`src/rtl/mips_multicycle_control_pkg.sv`:
```
// Shared definitions for the multicycle MIPS controller.
// Holds the controller state enum, the opcode and funct field values the
// controller recognises, the ALUOp request encoding passed to the ALU
// decoder and the ALU_Control encodings driven to the datapath ALU.
// No ports: imported by the interface, the ALU decoder and the top level.

package mips_pkg;

    // Controller states, one per datapath step of the instruction flow
    typedef enum logic [3:0] {
        FETCH    = 4'd0,
        DECODE   = 4'd1,
        MEMADR   = 4'd2,
        MEMREAD  = 4'd3,
        MEMWB    = 4'd4,
        MEMWRITE = 4'd5,
        EXECUTE  = 4'd6,
        ALUWB    = 4'd7,
        BRANCH   = 4'd8,
        ADDIEXEC = 4'd9,
        ADDIWB   = 4'd10,
        JUMP     = 4'd11
    } state_t;

    // Operation requested of the ALU decoder by the main FSM
    typedef enum logic [1:0] {
        ALUOP_ADD   = 2'b00,
        ALUOP_SUB   = 2'b01,
        ALUOP_FUNCT = 2'b10
    } aluop_t;

    // Instr[31:26] values
    localparam logic [5:0] OP_RTYPE = 6'b000000;
    localparam logic [5:0] OP_LW    = 6'b100011;
    localparam logic [5:0] OP_SW    = 6'b101011;
    localparam logic [5:0] OP_BEQ   = 6'b000100;
    localparam logic [5:0] OP_ADDI  = 6'b001000;
    localparam logic [5:0] OP_J     = 6'b000010;

    // Instr[5:0] values for R-type instructions
    localparam logic [5:0] FUNCT_ADD = 6'b100000;
    localparam logic [5:0] FUNCT_SUB = 6'b100010;
    localparam logic [5:0] FUNCT_AND = 6'b100100;
    localparam logic [5:0] FUNCT_OR  = 6'b100101;
    localparam logic [5:0] FUNCT_SLT = 6'b101010;

    // ALU_Control encodings understood by the datapath ALU
    localparam logic [2:0] ALUC_ADD = 3'b010;
    localparam logic [2:0] ALUC_SUB = 3'b110;
    localparam logic [2:0] ALUC_AND = 3'b000;
    localparam logic [2:0] ALUC_OR  = 3'b001;
    localparam logic [2:0] ALUC_SLT = 3'b111;

    // True for the R-type funct codes the ALU can execute
    function automatic logic funct_supported(input logic [5:0] funct);
        return (funct == FUNCT_ADD) || (funct == FUNCT_SUB) ||
               (funct == FUNCT_AND) || (funct == FUNCT_OR)  ||
               (funct == FUNCT_SLT);
    endfunction

endpackage

```
`src/rtl/mips_multicycle_control_if.sv`:
```
// Control bundle between the multicycle controller, the instruction
// register, the datapath and the shared memory port.
// Signals:
//   Op, Funct        instruction fields from the instruction register
//   zero             ALU zero flag from the datapath
//   mem_ready        memory completed the current access
//   mem_req, MemWrite, IorD          memory port request and address select
//   IRWrite, PCWrite, Branch, PCEn, PCSrc, Jump   PC / IR update controls
//   ALUSrcA, ALUSrcB, ALU_Control    ALU operand and operation selects
//   RegWrite, RegDst, MemtoReg       register file writeback controls
//   illegal          one-cycle pulse on an unsupported instruction
// Modports: master = controller side, slave = datapath/memory side.

interface mips_multicycle_control_if #(
    parameter int OPW   = 6,
    parameter int ALUCW = 3
);
    logic [OPW-1:0]   Op;
    logic [OPW-1:0]   Funct;
    logic             zero;
    logic             mem_ready;
    logic             mem_req;
    logic             MemWrite;
    logic             IorD;
    logic             IRWrite;
    logic             PCWrite;
    logic             Branch;
    logic             PCEn;
    logic [1:0]       PCSrc;
    logic             Jump;
    logic             ALUSrcA;
    logic [1:0]       ALUSrcB;
    logic [ALUCW-1:0] ALU_Control;
    logic             RegWrite;
    logic             RegDst;
    logic             MemtoReg;
    logic             illegal;

    modport master (
        input  Op, Funct, zero, mem_ready,
        output mem_req, MemWrite, IorD, IRWrite, PCWrite, Branch, PCEn,
               PCSrc, Jump, ALUSrcA, ALUSrcB, ALU_Control, RegWrite,
               RegDst, MemtoReg, illegal
    );

    modport slave (
        output Op, Funct, zero, mem_ready,
        input  mem_req, MemWrite, IorD, IRWrite, PCWrite, Branch, PCEn,
               PCSrc, Jump, ALUSrcA, ALUSrcB, ALU_Control, RegWrite,
               RegDst, MemtoReg, illegal
    );

endinterface

```
`src/rtl/mips_multicycle_control_alu_decoder.sv`:
```
// ALU decoder: turns the FSM's ALUOp request plus the instruction funct
// field into the ALU_Control code for the datapath ALU.
// Ports:
//   aluop          add / sub / use-funct request from the main FSM
//   funct          Instr[5:0]
//   alu_control    ALU operation select
//   funct_illegal  funct requested but not one the ALU supports

import mips_pkg::*;

module alu_decoder #(
    parameter int OPW   = 6,
    parameter int ALUCW = 3
) (
    input  aluop_t           aluop,
    input  logic [OPW-1:0]   funct,
    output logic [ALUCW-1:0] alu_control,
    output logic             funct_illegal
);

    // Unsupported funct codes still produce an add so the ALU sees a
    // defined operation; the flag lets the FSM abandon the instruction.
    always_comb begin
        alu_control   = ALUC_ADD;
        funct_illegal = 1'b0;
        case (aluop)
            ALUOP_ADD: alu_control = ALUC_ADD;
            ALUOP_SUB: alu_control = ALUC_SUB;
            ALUOP_FUNCT: begin
                case (funct)
                    FUNCT_ADD: alu_control = ALUC_ADD;
                    FUNCT_SUB: alu_control = ALUC_SUB;
                    FUNCT_AND: alu_control = ALUC_AND;
                    FUNCT_OR:  alu_control = ALUC_OR;
                    FUNCT_SLT: alu_control = ALUC_SLT;
                    default: begin
                        alu_control   = ALUC_ADD;
                        funct_illegal = 1'b1;
                    end
                endcase
            end
            default: alu_control = ALUC_ADD;
        endcase
    end

endmodule

```
`src/rtl/mips_multicycle_control.sv`:
```
// Multicycle MIPS main controller: sequences fetch, decode, execute,
// memory and writeback, and drives every datapath control through the
// master modport of mips_multicycle_control_if.
// Ports:
//   clk  system clock, all state changes on the rising edge
//   rst  synchronous active-high reset; forces all outputs low while high
//   bus  controller side of the control bundle (instruction fields in,
//        memory handshake and datapath controls out)
// Outputs are decoded from the state only, except PCEn (uses zero),
// IRWrite/PCWrite in FETCH (qualified by mem_ready), illegal in DECODE
// (uses Op) and ALU_Control in EXECUTE (uses Funct).

import mips_pkg::*;

module mips_multicycle_control #(
    parameter int OPW   = 6,
    parameter int ALUCW = 3
) (
    input  logic                       clk,
    input  logic                       rst,
    mips_multicycle_control_if.master  bus
);

    state_t           state;
    state_t           next_state;
    aluop_t           aluop;
    logic [ALUCW-1:0] dec_alu_control;
    logic             funct_illegal;

    logic             mem_req;
    logic             mem_write;
    logic             iord;
    logic             ir_write;
    logic             pc_write;
    logic             branch;
    logic             jump;
    logic [1:0]       pcsrc;
    logic             alusrca;
    logic [1:0]       alusrcb;
    logic             alu_en;
    logic             reg_write;
    logic             reg_dst;
    logic             mem_to_reg;
    logic             illegal;

    // ALUOp depends on state alone, kept outside the main decode so the
    // decoder's funct_illegal feedback never forms a combinational cycle.
    assign aluop = (state == EXECUTE) ? ALUOP_FUNCT :
                   (state == BRANCH)  ? ALUOP_SUB   : ALUOP_ADD;

    alu_decoder #(
        .OPW   (OPW),
        .ALUCW (ALUCW)
    ) u_alu_decoder (
        .aluop         (aluop),
        .funct         (bus.Funct),
        .alu_control   (dec_alu_control),
        .funct_illegal (funct_illegal)
    );

    // State register with synchronous reset back to instruction fetch
    always_ff @(posedge clk) begin
        if (rst) begin
            state <= FETCH;
        end else begin
            state <= next_state;
        end
    end

    // Next-state and raw control decode. Everything defaults low so each
    // state only names the controls it actually asserts.
    always_comb begin
        next_state = FETCH;
        mem_req    = 1'b0;
        mem_write  = 1'b0;
        iord       = 1'b0;
        ir_write   = 1'b0;
        pc_write   = 1'b0;
        branch     = 1'b0;
        jump       = 1'b0;
        pcsrc      = 2'b00;
        alusrca    = 1'b0;
        alusrcb    = 2'b00;
        alu_en     = 1'b0;
        reg_write  = 1'b0;
        reg_dst    = 1'b0;
        mem_to_reg = 1'b0;
        illegal    = 1'b0;

        case (state)
            // PC+4 is computed while the instruction is read; IR and PC
            // only load once the memory has actually returned the word.
            FETCH: begin
                mem_req    = 1'b1;
                alusrcb    = 2'b01;
                alu_en     = 1'b1;
                ir_write   = bus.mem_ready;
                pc_write   = bus.mem_ready;
                next_state = bus.mem_ready ? DECODE : FETCH;
            end
            // Branch target PC + (SignImm << 2) is prepared speculatively
            DECODE: begin
                alusrcb = 2'b11;
                alu_en  = 1'b1;
                case (bus.Op)
                    OP_LW, OP_SW: next_state = MEMADR;
                    OP_RTYPE:     next_state = EXECUTE;
                    OP_BEQ:       next_state = BRANCH;
                    OP_ADDI:      next_state = ADDIEXEC;
                    OP_J:         next_state = JUMP;
                    default: begin
                        next_state = FETCH;
                        illegal    = 1'b1;
                    end
                endcase
            end
            MEMADR: begin
                alusrca    = 1'b1;
                alusrcb    = 2'b10;
                alu_en     = 1'b1;
                next_state = (bus.Op == OP_SW) ? MEMWRITE : MEMREAD;
            end
            MEMREAD: begin
                mem_req    = 1'b1;
                iord       = 1'b1;
                next_state = bus.mem_ready ? MEMWB : MEMREAD;
            end
            MEMWB: begin
                reg_write  = 1'b1;
                mem_to_reg = 1'b1;
                next_state = FETCH;
            end
            MEMWRITE: begin
                mem_req    = 1'b1;
                iord       = 1'b1;
                mem_write  = 1'b1;
                next_state = bus.mem_ready ? FETCH : MEMWRITE;
            end
            // An unsupported funct abandons the instruction before writeback
            EXECUTE: begin
                alusrca    = 1'b1;
                alu_en     = 1'b1;
                illegal    = funct_illegal;
                next_state = funct_illegal ? FETCH : ALUWB;
            end
            ALUWB: begin
                reg_write  = 1'b1;
                reg_dst    = 1'b1;
                next_state = FETCH;
            end
            BRANCH: begin
                alusrca    = 1'b1;
                alu_en     = 1'b1;
                branch     = 1'b1;
                pcsrc      = 2'b01;
                next_state = FETCH;
            end
            ADDIEXEC: begin
                alusrca    = 1'b1;
                alusrcb    = 2'b10;
                alu_en     = 1'b1;
                next_state = ADDIWB;
            end
            ADDIWB: begin
                reg_write  = 1'b1;
                next_state = FETCH;
            end
            JUMP: begin
                pc_write   = 1'b1;
                pcsrc      = 2'b10;
                jump       = 1'b1;
                next_state = FETCH;
            end
            default: next_state = FETCH;
        endcase
    end

    // Reset gates every output so no write or memory request escapes in
    // the reset cycle, even when reset lands in the middle of a wait.
    assign bus.mem_req     = mem_req    & ~rst;
    assign bus.MemWrite    = mem_write  & ~rst;
    assign bus.IorD        = iord       & ~rst;
    assign bus.IRWrite     = ir_write   & ~rst;
    assign bus.PCWrite     = pc_write   & ~rst;
    assign bus.Branch      = branch     & ~rst;
    assign bus.Jump        = jump       & ~rst;
    assign bus.ALUSrcA     = alusrca    & ~rst;
    assign bus.RegWrite    = reg_write  & ~rst;
    assign bus.RegDst      = reg_dst    & ~rst;
    assign bus.MemtoReg    = mem_to_reg & ~rst;
    assign bus.illegal     = illegal    & ~rst;
    assign bus.PCSrc       = rst ? 2'b00 : pcsrc;
    assign bus.ALUSrcB     = rst ? 2'b00 : alusrcb;
    assign bus.ALU_Control = (rst || !alu_en) ? '0 : dec_alu_control;
    assign bus.PCEn        = (pc_write | (branch & bus.zero)) & ~rst;

endmodule

```
`src/flat_wrapper.sv`:
```
// flat-port wrapper written by rule: the top's interface ports become plain ports
module mips_multicycle_control_flat 
#(
    parameter int OPW   = 6,
    parameter int ALUCW = 3
)
  (clk, rst, bus_Op, bus_Funct, bus_zero, bus_mem_ready, bus_mem_req, bus_MemWrite, bus_IorD, bus_IRWrite, bus_PCWrite, bus_Branch, bus_PCEn, bus_PCSrc, bus_Jump, bus_ALUSrcA, bus_ALUSrcB, bus_ALU_Control, bus_RegWrite, bus_RegDst, bus_MemtoReg, bus_illegal);
  mips_multicycle_control_if #(.OPW(OPW), .ALUCW(ALUCW)) bus_i ();
  input  logic clk;
  input  logic rst;
  input wire logic [$bits(bus_i.Op)-1:0] bus_Op;
  input wire logic [$bits(bus_i.Funct)-1:0] bus_Funct;
  input wire logic [$bits(bus_i.zero)-1:0] bus_zero;
  input wire logic [$bits(bus_i.mem_ready)-1:0] bus_mem_ready;
  output wire logic [$bits(bus_i.mem_req)-1:0] bus_mem_req;
  output wire logic [$bits(bus_i.MemWrite)-1:0] bus_MemWrite;
  output wire logic [$bits(bus_i.IorD)-1:0] bus_IorD;
  output wire logic [$bits(bus_i.IRWrite)-1:0] bus_IRWrite;
  output wire logic [$bits(bus_i.PCWrite)-1:0] bus_PCWrite;
  output wire logic [$bits(bus_i.Branch)-1:0] bus_Branch;
  output wire logic [$bits(bus_i.PCEn)-1:0] bus_PCEn;
  output wire logic [$bits(bus_i.PCSrc)-1:0] bus_PCSrc;
  output wire logic [$bits(bus_i.Jump)-1:0] bus_Jump;
  output wire logic [$bits(bus_i.ALUSrcA)-1:0] bus_ALUSrcA;
  output wire logic [$bits(bus_i.ALUSrcB)-1:0] bus_ALUSrcB;
  output wire logic [$bits(bus_i.ALU_Control)-1:0] bus_ALU_Control;
  output wire logic [$bits(bus_i.RegWrite)-1:0] bus_RegWrite;
  output wire logic [$bits(bus_i.RegDst)-1:0] bus_RegDst;
  output wire logic [$bits(bus_i.MemtoReg)-1:0] bus_MemtoReg;
  output wire logic [$bits(bus_i.illegal)-1:0] bus_illegal;
  assign bus_i.Op = bus_Op;
  assign bus_i.Funct = bus_Funct;
  assign bus_i.zero = bus_zero;
  assign bus_i.mem_ready = bus_mem_ready;
  assign bus_mem_req = bus_i.mem_req;
  assign bus_MemWrite = bus_i.MemWrite;
  assign bus_IorD = bus_i.IorD;
  assign bus_IRWrite = bus_i.IRWrite;
  assign bus_PCWrite = bus_i.PCWrite;
  assign bus_Branch = bus_i.Branch;
  assign bus_PCEn = bus_i.PCEn;
  assign bus_PCSrc = bus_i.PCSrc;
  assign bus_Jump = bus_i.Jump;
  assign bus_ALUSrcA = bus_i.ALUSrcA;
  assign bus_ALUSrcB = bus_i.ALUSrcB;
  assign bus_ALU_Control = bus_i.ALU_Control;
  assign bus_RegWrite = bus_i.RegWrite;
  assign bus_RegDst = bus_i.RegDst;
  assign bus_MemtoReg = bus_i.MemtoReg;
  assign bus_illegal = bus_i.illegal;
  mips_multicycle_control #(.OPW(OPW), .ALUCW(ALUCW)) u_core (.clk(clk), .rst(rst), .bus(bus_i));
endmodule
```
`config.mk`:
```
export PLATFORM = ihp-sg13g2
export DESIGN_NAME = mips_multicycle_control_flat
export DESIGN_NICKNAME = d
export VERILOG_FILES = /design/src/rtl/mips_multicycle_control_pkg.sv /design/src/rtl/mips_multicycle_control_if.sv /design/src/rtl/mips_multicycle_control_alu_decoder.sv /design/src/rtl/mips_multicycle_control.sv /design/src/flat_wrapper.sv
export SDC_FILE = /design/constraint.sdc
export NUM_CORES = 1
export LEC_CHECK = 0
export BUFFER_PORTS_ARGS = -buffer_cell sg13g2_buf_2
export CAP_MARGIN = 20
export CORE_AREA = 18 18 81 84
export CTS_CLUSTER_DIAMETER = 30
export DETAILED_ROUTE_END_ITERATION = 8
export DIE_AREA = 0 0 99 102
export GPL_ROUTABILITY_DRIVEN = 1
export HOLD_SLACK_MARGIN = 0.06
export PLACE_DENSITY = 0.54
export SETUP_SLACK_MARGIN = 0.3
export SYNTH_ARGS = -nofsm -noshare
export SYNTH_HDL_FRONTEND = slang
export SYNTH_HIERARCHICAL = 1
export SYNTH_SLANG_ARGS = --single-unit
```
`constraint.sdc`:
```
create_clock -name clk -period 1.35 [get_ports clk]
set_clock_uncertainty 0.05 [all_clocks]
set_input_delay 0.135 -clock clk [delete_from_list [all_inputs] [get_ports clk]]
set_output_delay 0.135 -clock clk [all_outputs]
set_load 0.1 [all_outputs]
```
* Word-level counts from Yosys, hierarchy flattened *
Index checks and enable logic that the tools add are counted.

cells by class
  equal/unequal tests = 23
  muxes and demuxes = 32
  bitwise logic cells = 16
  reduce and logical (&&, ||, !) cells = 13

operators by type and width
  operator                                             count
  equality test 6 bit, second input constant           7
  case mux 4 bit (7 select lines)                      1
  case mux 4 bit (5 select lines)                      1
  equality test 4 x 3 -> 1 bit, second input constant  4
  equality test 4 bit, second input constant           4
  2-to-1 mux 1 bit                                     16
  2-to-1 mux 3 bit                                     5
  bitwise AND 1 bit                                    14
  case mux 3 bit (4 select lines)                      1
  OR reduction 6 bit                                   2
  equality test 4 x 2 -> 1 bit, second input constant  2
  equality test 6 x 2 -> 1 bit, second input constant  1
  equality test 6 x 3 -> 1 bit, second input constant  1
  equality test 6 x 4 -> 1 bit, second input constant  1
  zero test 6 bit                                      1
  2-to-1 mux 2 bit                                     3
  case mux 2 bit (3 select lines)                      1
  case mux 3 bit (2 select lines)                      1
  OR reduction 2 bit                                   3
  OR reduction 3 bit                                   2
  OR reduction 5 bit                                   1
  equality test 4 x 1 -> 1 bit, second input constant  1
  zero test 4 bit                                      1
  case mux 1 bit (2 select lines)                      2
  other kinds (8)                                      8

storage, ports and cells
  register bits = 4
  bits of input ports = 16
  output and inout bits = 20
  logic and storage cells = 85

* Longest topological paths before layout *
  depth in word-level cells = 7
  mapped depth = 8
  mapped depth without buffers = 8

* Hierarchy *
The synthesis kept the hierarchy.

modules (own cells, without submodules)
  module                   instances  cells an instance  area each (µm²)  seq. area each (µm²)
  mips_multicycle_control  1          100                1,163.0          196.0
  alu_decoder              1          17                 156.0            0.0

* Worst setup path before layout *
No wires, ideal clock.

  path kind = register -> output
  start = register u_core.state[1]
  end = output bus_PCEn
  arrival time = 2,329 ps
  required time = 1,165 ps
  setup slack = -1,164 ps
  stages on the path, launching flop included = 5
  path buffers = 2
  cell sequence = dfrbpq_1 > buf_8 > buf_4 > nor4_1 > a21o_1

between the ends
  word-level cells in the longest chain between the ends = 5
  elaborated cells between the ends (all ways) = 8
  classes of those cells = eq/ne (2); mux (2); bitwise (3); reduce/logical (1)

RTL lines
  what                      RTL line                        source
  start: declaration        mips_multicycle_control.sv:24   state_t state;
  start signal: assignment  mips_multicycle_control.sv:66   state <= next_state;
  equality test 4 bit       mips_multicycle_control.sv:90   case (state)
  2-to-1 mux 1 bit          mips_multicycle_control.sv:90
  bitwise AND 1 bit         mips_multicycle_control.sv:195  assign bus.PCEn = (pc_write | (branch & bus.zero)) & ~rst;
  bitwise OR 1 bit (*)      mips_multicycle_control.sv:195
  bitwise AND 1 bit (*)     mips_multicycle_control.sv:195
  end: declaration          flat_wrapper.sv:21              output wire logic [$bits(bus_i.PCEn)-1:0] bus_PCEn;

Every way passes the cells marked *; elsewhere a longest branch is shown, timed or not.

* Worst setup path in the final report *
  start = register u_core.state[0]
  end = output bus_ALU_Control[1]

between the ends
  word-level cells in the longest chain between the ends = 6
  elaborated cells between the ends (all ways) = 16
  classes of those cells = eq/ne (7); mux (5); reduce/logical (4)

RTL lines
  what                                                                 RTL line                                   source
  equality test 4 bit                                                  mips_multicycle_control.sv:49              (state == BRANCH) ? ALUOP_SUB : ALUOP_ADD;
  2-to-1 mux 1 bit                                                     mips_multicycle_control.sv:49
  2-to-1 mux 2 bit (*)                                                 mips_multicycle_control.sv:48              assign aluop = (state == EXECUTE) ? ALUOP_FUNCT :
  net u_core.aluop[0]                                                  mips_multicycle_control.sv:26              aluop_t aluop;
  equality test 2 bit or equality test 2 x 1 -> 1 bit (tied branches)  mips_multicycle_control_alu_decoder.sv:26  case (aluop)
  case mux 3 bit (2 select lines) (*)                                  mips_multicycle_control_alu_decoder.sv:26
  net u_core.dec_alu_control[1]                                        mips_multicycle_control.sv:27              logic [ALUCW-1:0] dec_alu_control;
  2-to-1 mux 3 bit (*)                                                 mips_multicycle_control.sv:194             assign bus.ALU_Control = (rst || !alu_en) ? '0 : dec_alu_control;
  end: declaration                                                     flat_wrapper.sv:26                         output wire logic [$bits(bus_i.ALU_Control)-1:0] bus_ALU_Control;

The timed path passes the listed nets; every way through them passes the cells marked *.

==> impl_metrics.py <==
metrics = {
    "outcome": {
        "outcome": "completed",
    },
    "synth": {
        "synth_compound_area_share_pct": 19.94,
        "synth_flop_cell": "dfrbpq_1",
        "yosys-top-cells-count": "a21oi_1, nor3_1, o21ai_1, and2_1, nand2_1",
        "synth_area_um2": 1319,
        "yosys.area.top_type": "dfrbpq_1",
        "synth_xor_area_share_pct": 3.301,
        "synth_area_per_cell_um2": 11.27,
        "yosys.area_share.simple_pct": 48.28,
        "synthTopCellsByArea": "dfrbpq_1, a21oi_1, nor3_1",
        "ys_types": 31,
        "yosysMostFrequentCell": "a21oi_1",
        "syn_inst": 117,
        "synth_comb_area_leader": "simple AND/OR/NAND/NOR gates",
        "muxShareOfSynthArea_pct": 1.376,
        "synth-seq-area-share_pct": 14.86,
        "synth_warnings": 5,
        "yosys.area.top_type_share_pct": 14.86,
        "ys_ff_latch": 4,
    },
    "setup_path": {
        "cp-startpoint": "u_core/state[0]$_SDFF_PP0_",
        "arrival_ns": 1.09,
        "worstSetupPathType": "flip-flop to primary output",
        "rr_worst_depth": 9,
        "r2r_slack_ns": 0.11,
        "setup.worst_path.start_class": "flip-flop",
        "required_ns": 1.16,
        "r2r_start": "u_core/state[0]$_SDFF_PP0_",
        "path_max_fanout": 5,
        "end_kind": "primary output",
    },
    "route": {
        "wl_metal4_um": 228,
        "drt_pass1_iterations": 4,
        "drt_wl_total_mm": 4.237,
        "vias": 1096,
        "drt_iter0_drc": 91,
        "metal3_length_mm": 1.733,
        "viasPerCell": 5.768,
        "detail-route-antenna-nets": 0,
        "wl_per_cell_um": 22.30,
        "drc": 0,
        "wl_metal2_mm": 2.275,
    },
    "power_and_ir_drop": {
        "power_leakage_uw": 0.1212,
        "seq_power_share_pct": 35.1,
        "ir_drop_mv": 2.607,
        "p_int_uw": 315.9,
        "combPwrFrac_pct": 45.8,
        "p_sw_uw": 161.4,
        "power.share.clock_pct": 19.0,
        "switching_share_pct": 33.80,
        "power_density_nw_per_um2": 185.3,
    },
    "grt": {
        "grt.total_usage_pct": 5.768,
        "grt_pass1_wl_mm": 6.552,
        "overflow": 0,
        "grt_max_degree": 9,
        "first_global_vias": 1059,
        "antenna_found_initial": 0,
    },
    "clocking": {
        "cts_max_level": 1,
        "cts_hold_buf": 0,
        "clk_pin_slew_worst_paths_ns": 0.04,
        "numCtsBuffers": 3,
        "clk_path_buf_depth": 2,
        "root_buffer": "buf_2",
        "cts_tree": "built",
        "clk_latency_ns": 0.14,
        "cts_sinks": 4,
    },
    "finish": {
        "regMostFlops": "u_core/state",
        "num_antenna_cells": 0,
        "synthToLayoutAreaGrowth_pct": 95.32,
        "reg.largest.list": "u_core/state (4)",
        "drive_above_1_share_pct": 47.89,
        "fin_area_um2": 2576,
        "final_nets": 207,
        "largest_register_ff_count": 4,
    },
    "min_path": {
        "hold_depth": 4,
        "hp-start": "bus_Op[0]",
        "hold_path_class": "primary input to flip-flop",
    },
    "timing": {
        "rsz0062_at_grt": "true",
        "setup_viol": 0,
        "fin_ws_ns": 0.07838,
        "slew-limit-headroom_pct": 92.77,
        "worst_pin_slew_ns": 0.1812,
        "hold_violations": 0,
        "drv_fanout": 0,
        "slew_violations": 0,
        "min_period_over_period_pct": 94.19,
        "fmax_mhz": 786.4,
        "min_period_ns": 1.272,
    },
    "run": {
        "maxCapViolations": 0,
    },
    "place": {
        "dp_slack_ns": 0.07661,
        "dpl-instance-area_um2": 1950,
        "hpwl_mm": 3.047,
        "routabilityCongestion": 0.4901,
        "portBuffers": 35,
    },
    "die": {
        "dieHeight_um": 102,
        "die-area_um2": 10100,
        "fp.coreArea_um2": 4010,
        "row_count": 17,
        "die_w_um": 99,
        "pin_count": 36,
        "start_util_pct": 32.90,
        "nWellTaps": 0,
    },
}
## routing by layer
metal	vias to the layer above	global-route usage [%]	part of all wire [%]
Metal5	-	0	0
Metal4	0	0	5.4
Metal3	40	7.804	41
Metal2	504	16.13	54
Metal1	552	-	-
## critical path, stage by stage, from the launching register on
cell and delay [ns]:
dfrbpq_2 0.23, buf_1 0.10, nor3_2 0.05, nand2b_1 0.10, or2_1 0.13, or3_1 0.13, and2_2 0.10, buf_16 0.09
## area by class of cell
| cell class | count | area, um^2 |
|---|---|---|
| Clock buffer | 4 | 34.47 |
| Tie cell | 4 | 29.03 |
| Multi-Input combinational cell | 98 | 1107 |
| Sequential cell | 4 | 203.2 |
| Fill cell | 208 | 1433 |
| Timing Repair Buffer | 74 | 1159 |
| Inverter | 6 | 43.55 |
## cells by family after synthesis
| kind of cell | Yosys count |
|---|---|
| muxes | 1 |
| AOI/OAI and AO/OA | 27 |
| xor gates and xnor gates | 3 |
| buffers and inverters | 14 |
| other | 1 |
| DFF | 4 |
| and+or+nand+nor | 67 |
## layout by cell type, fill, tap and decap left out, types with 2 or more instances in the layout
master,count
a221oi_1,2
o21ai_1,9
nor2_1,3
nor3_1,7
nand2b_1,6
or2_2,2
or2_1,4
buf_1,26
a21oi_2,5
inv_1,4
buf_2,26
nand2_2,5
nor4_2,5
nor2b_2,2
nand2b_2,2
a21oi_1,9
and2_2,3
dfrbpq_2,4
buf_4,2
nor3_2,4
inv_4,2
buf_8,16
tiehi,4
buf_16,8
nand3_1,3
nor2_2,4
nor2b_1,3
and2_1,5
xnor2_1,2
nand2_1,3
nand4_1,2
## power groups by stage
| stage | Sequential [uW] | Clock [uW] | Combinational (uW) |
|---|---|---|---|
| after global routing | 168 | 99.8 | 233 |
| after CTS | 168 | 90.0 | 212 |
| after global placement | 168 | 0 | 177 |
| after floorplan | 167 | 0 | 115 |
| final | 168 | 90.9 | 219 |
| after detailed placement | 168 | 0 | 178 |
## path summary, 6_finish.rpt
path | endpoint
worst max-delay path | bus_ALU_Control[1]
worst max register to register | u_core/state[0]$_SDFF_PP0_
worst min register to register | u_core/state[3]$_SDFF_PP0_
worst min-delay path | u_core/state[0]$_SDFF_PP0_
## stage by stage
step                      hold slack, ns  instances  util (%)  power, uW  TNS [ns]
after floorplan                   0.2287        120         -      281.8    -1.487
after global placement            0.3346        155     48.64      344.6         0
after detailed placement          0.3499        155     48.64      346.1         0
after CTS                         0.1946        180     61.13      469.7         0
after global routing              0.2207        190     64.25      500.5         0
final                             0.2018        190     64.25      477.4         0
## repair_timing
item	in CTS	in global routing
gates cloned	0	0
gates resized for setup	52	8
setup buffers	21	10
pin swaps	15	10
setup endpoints to repair	23	23
Note: power is estimated with default switching activity, not from simulation.
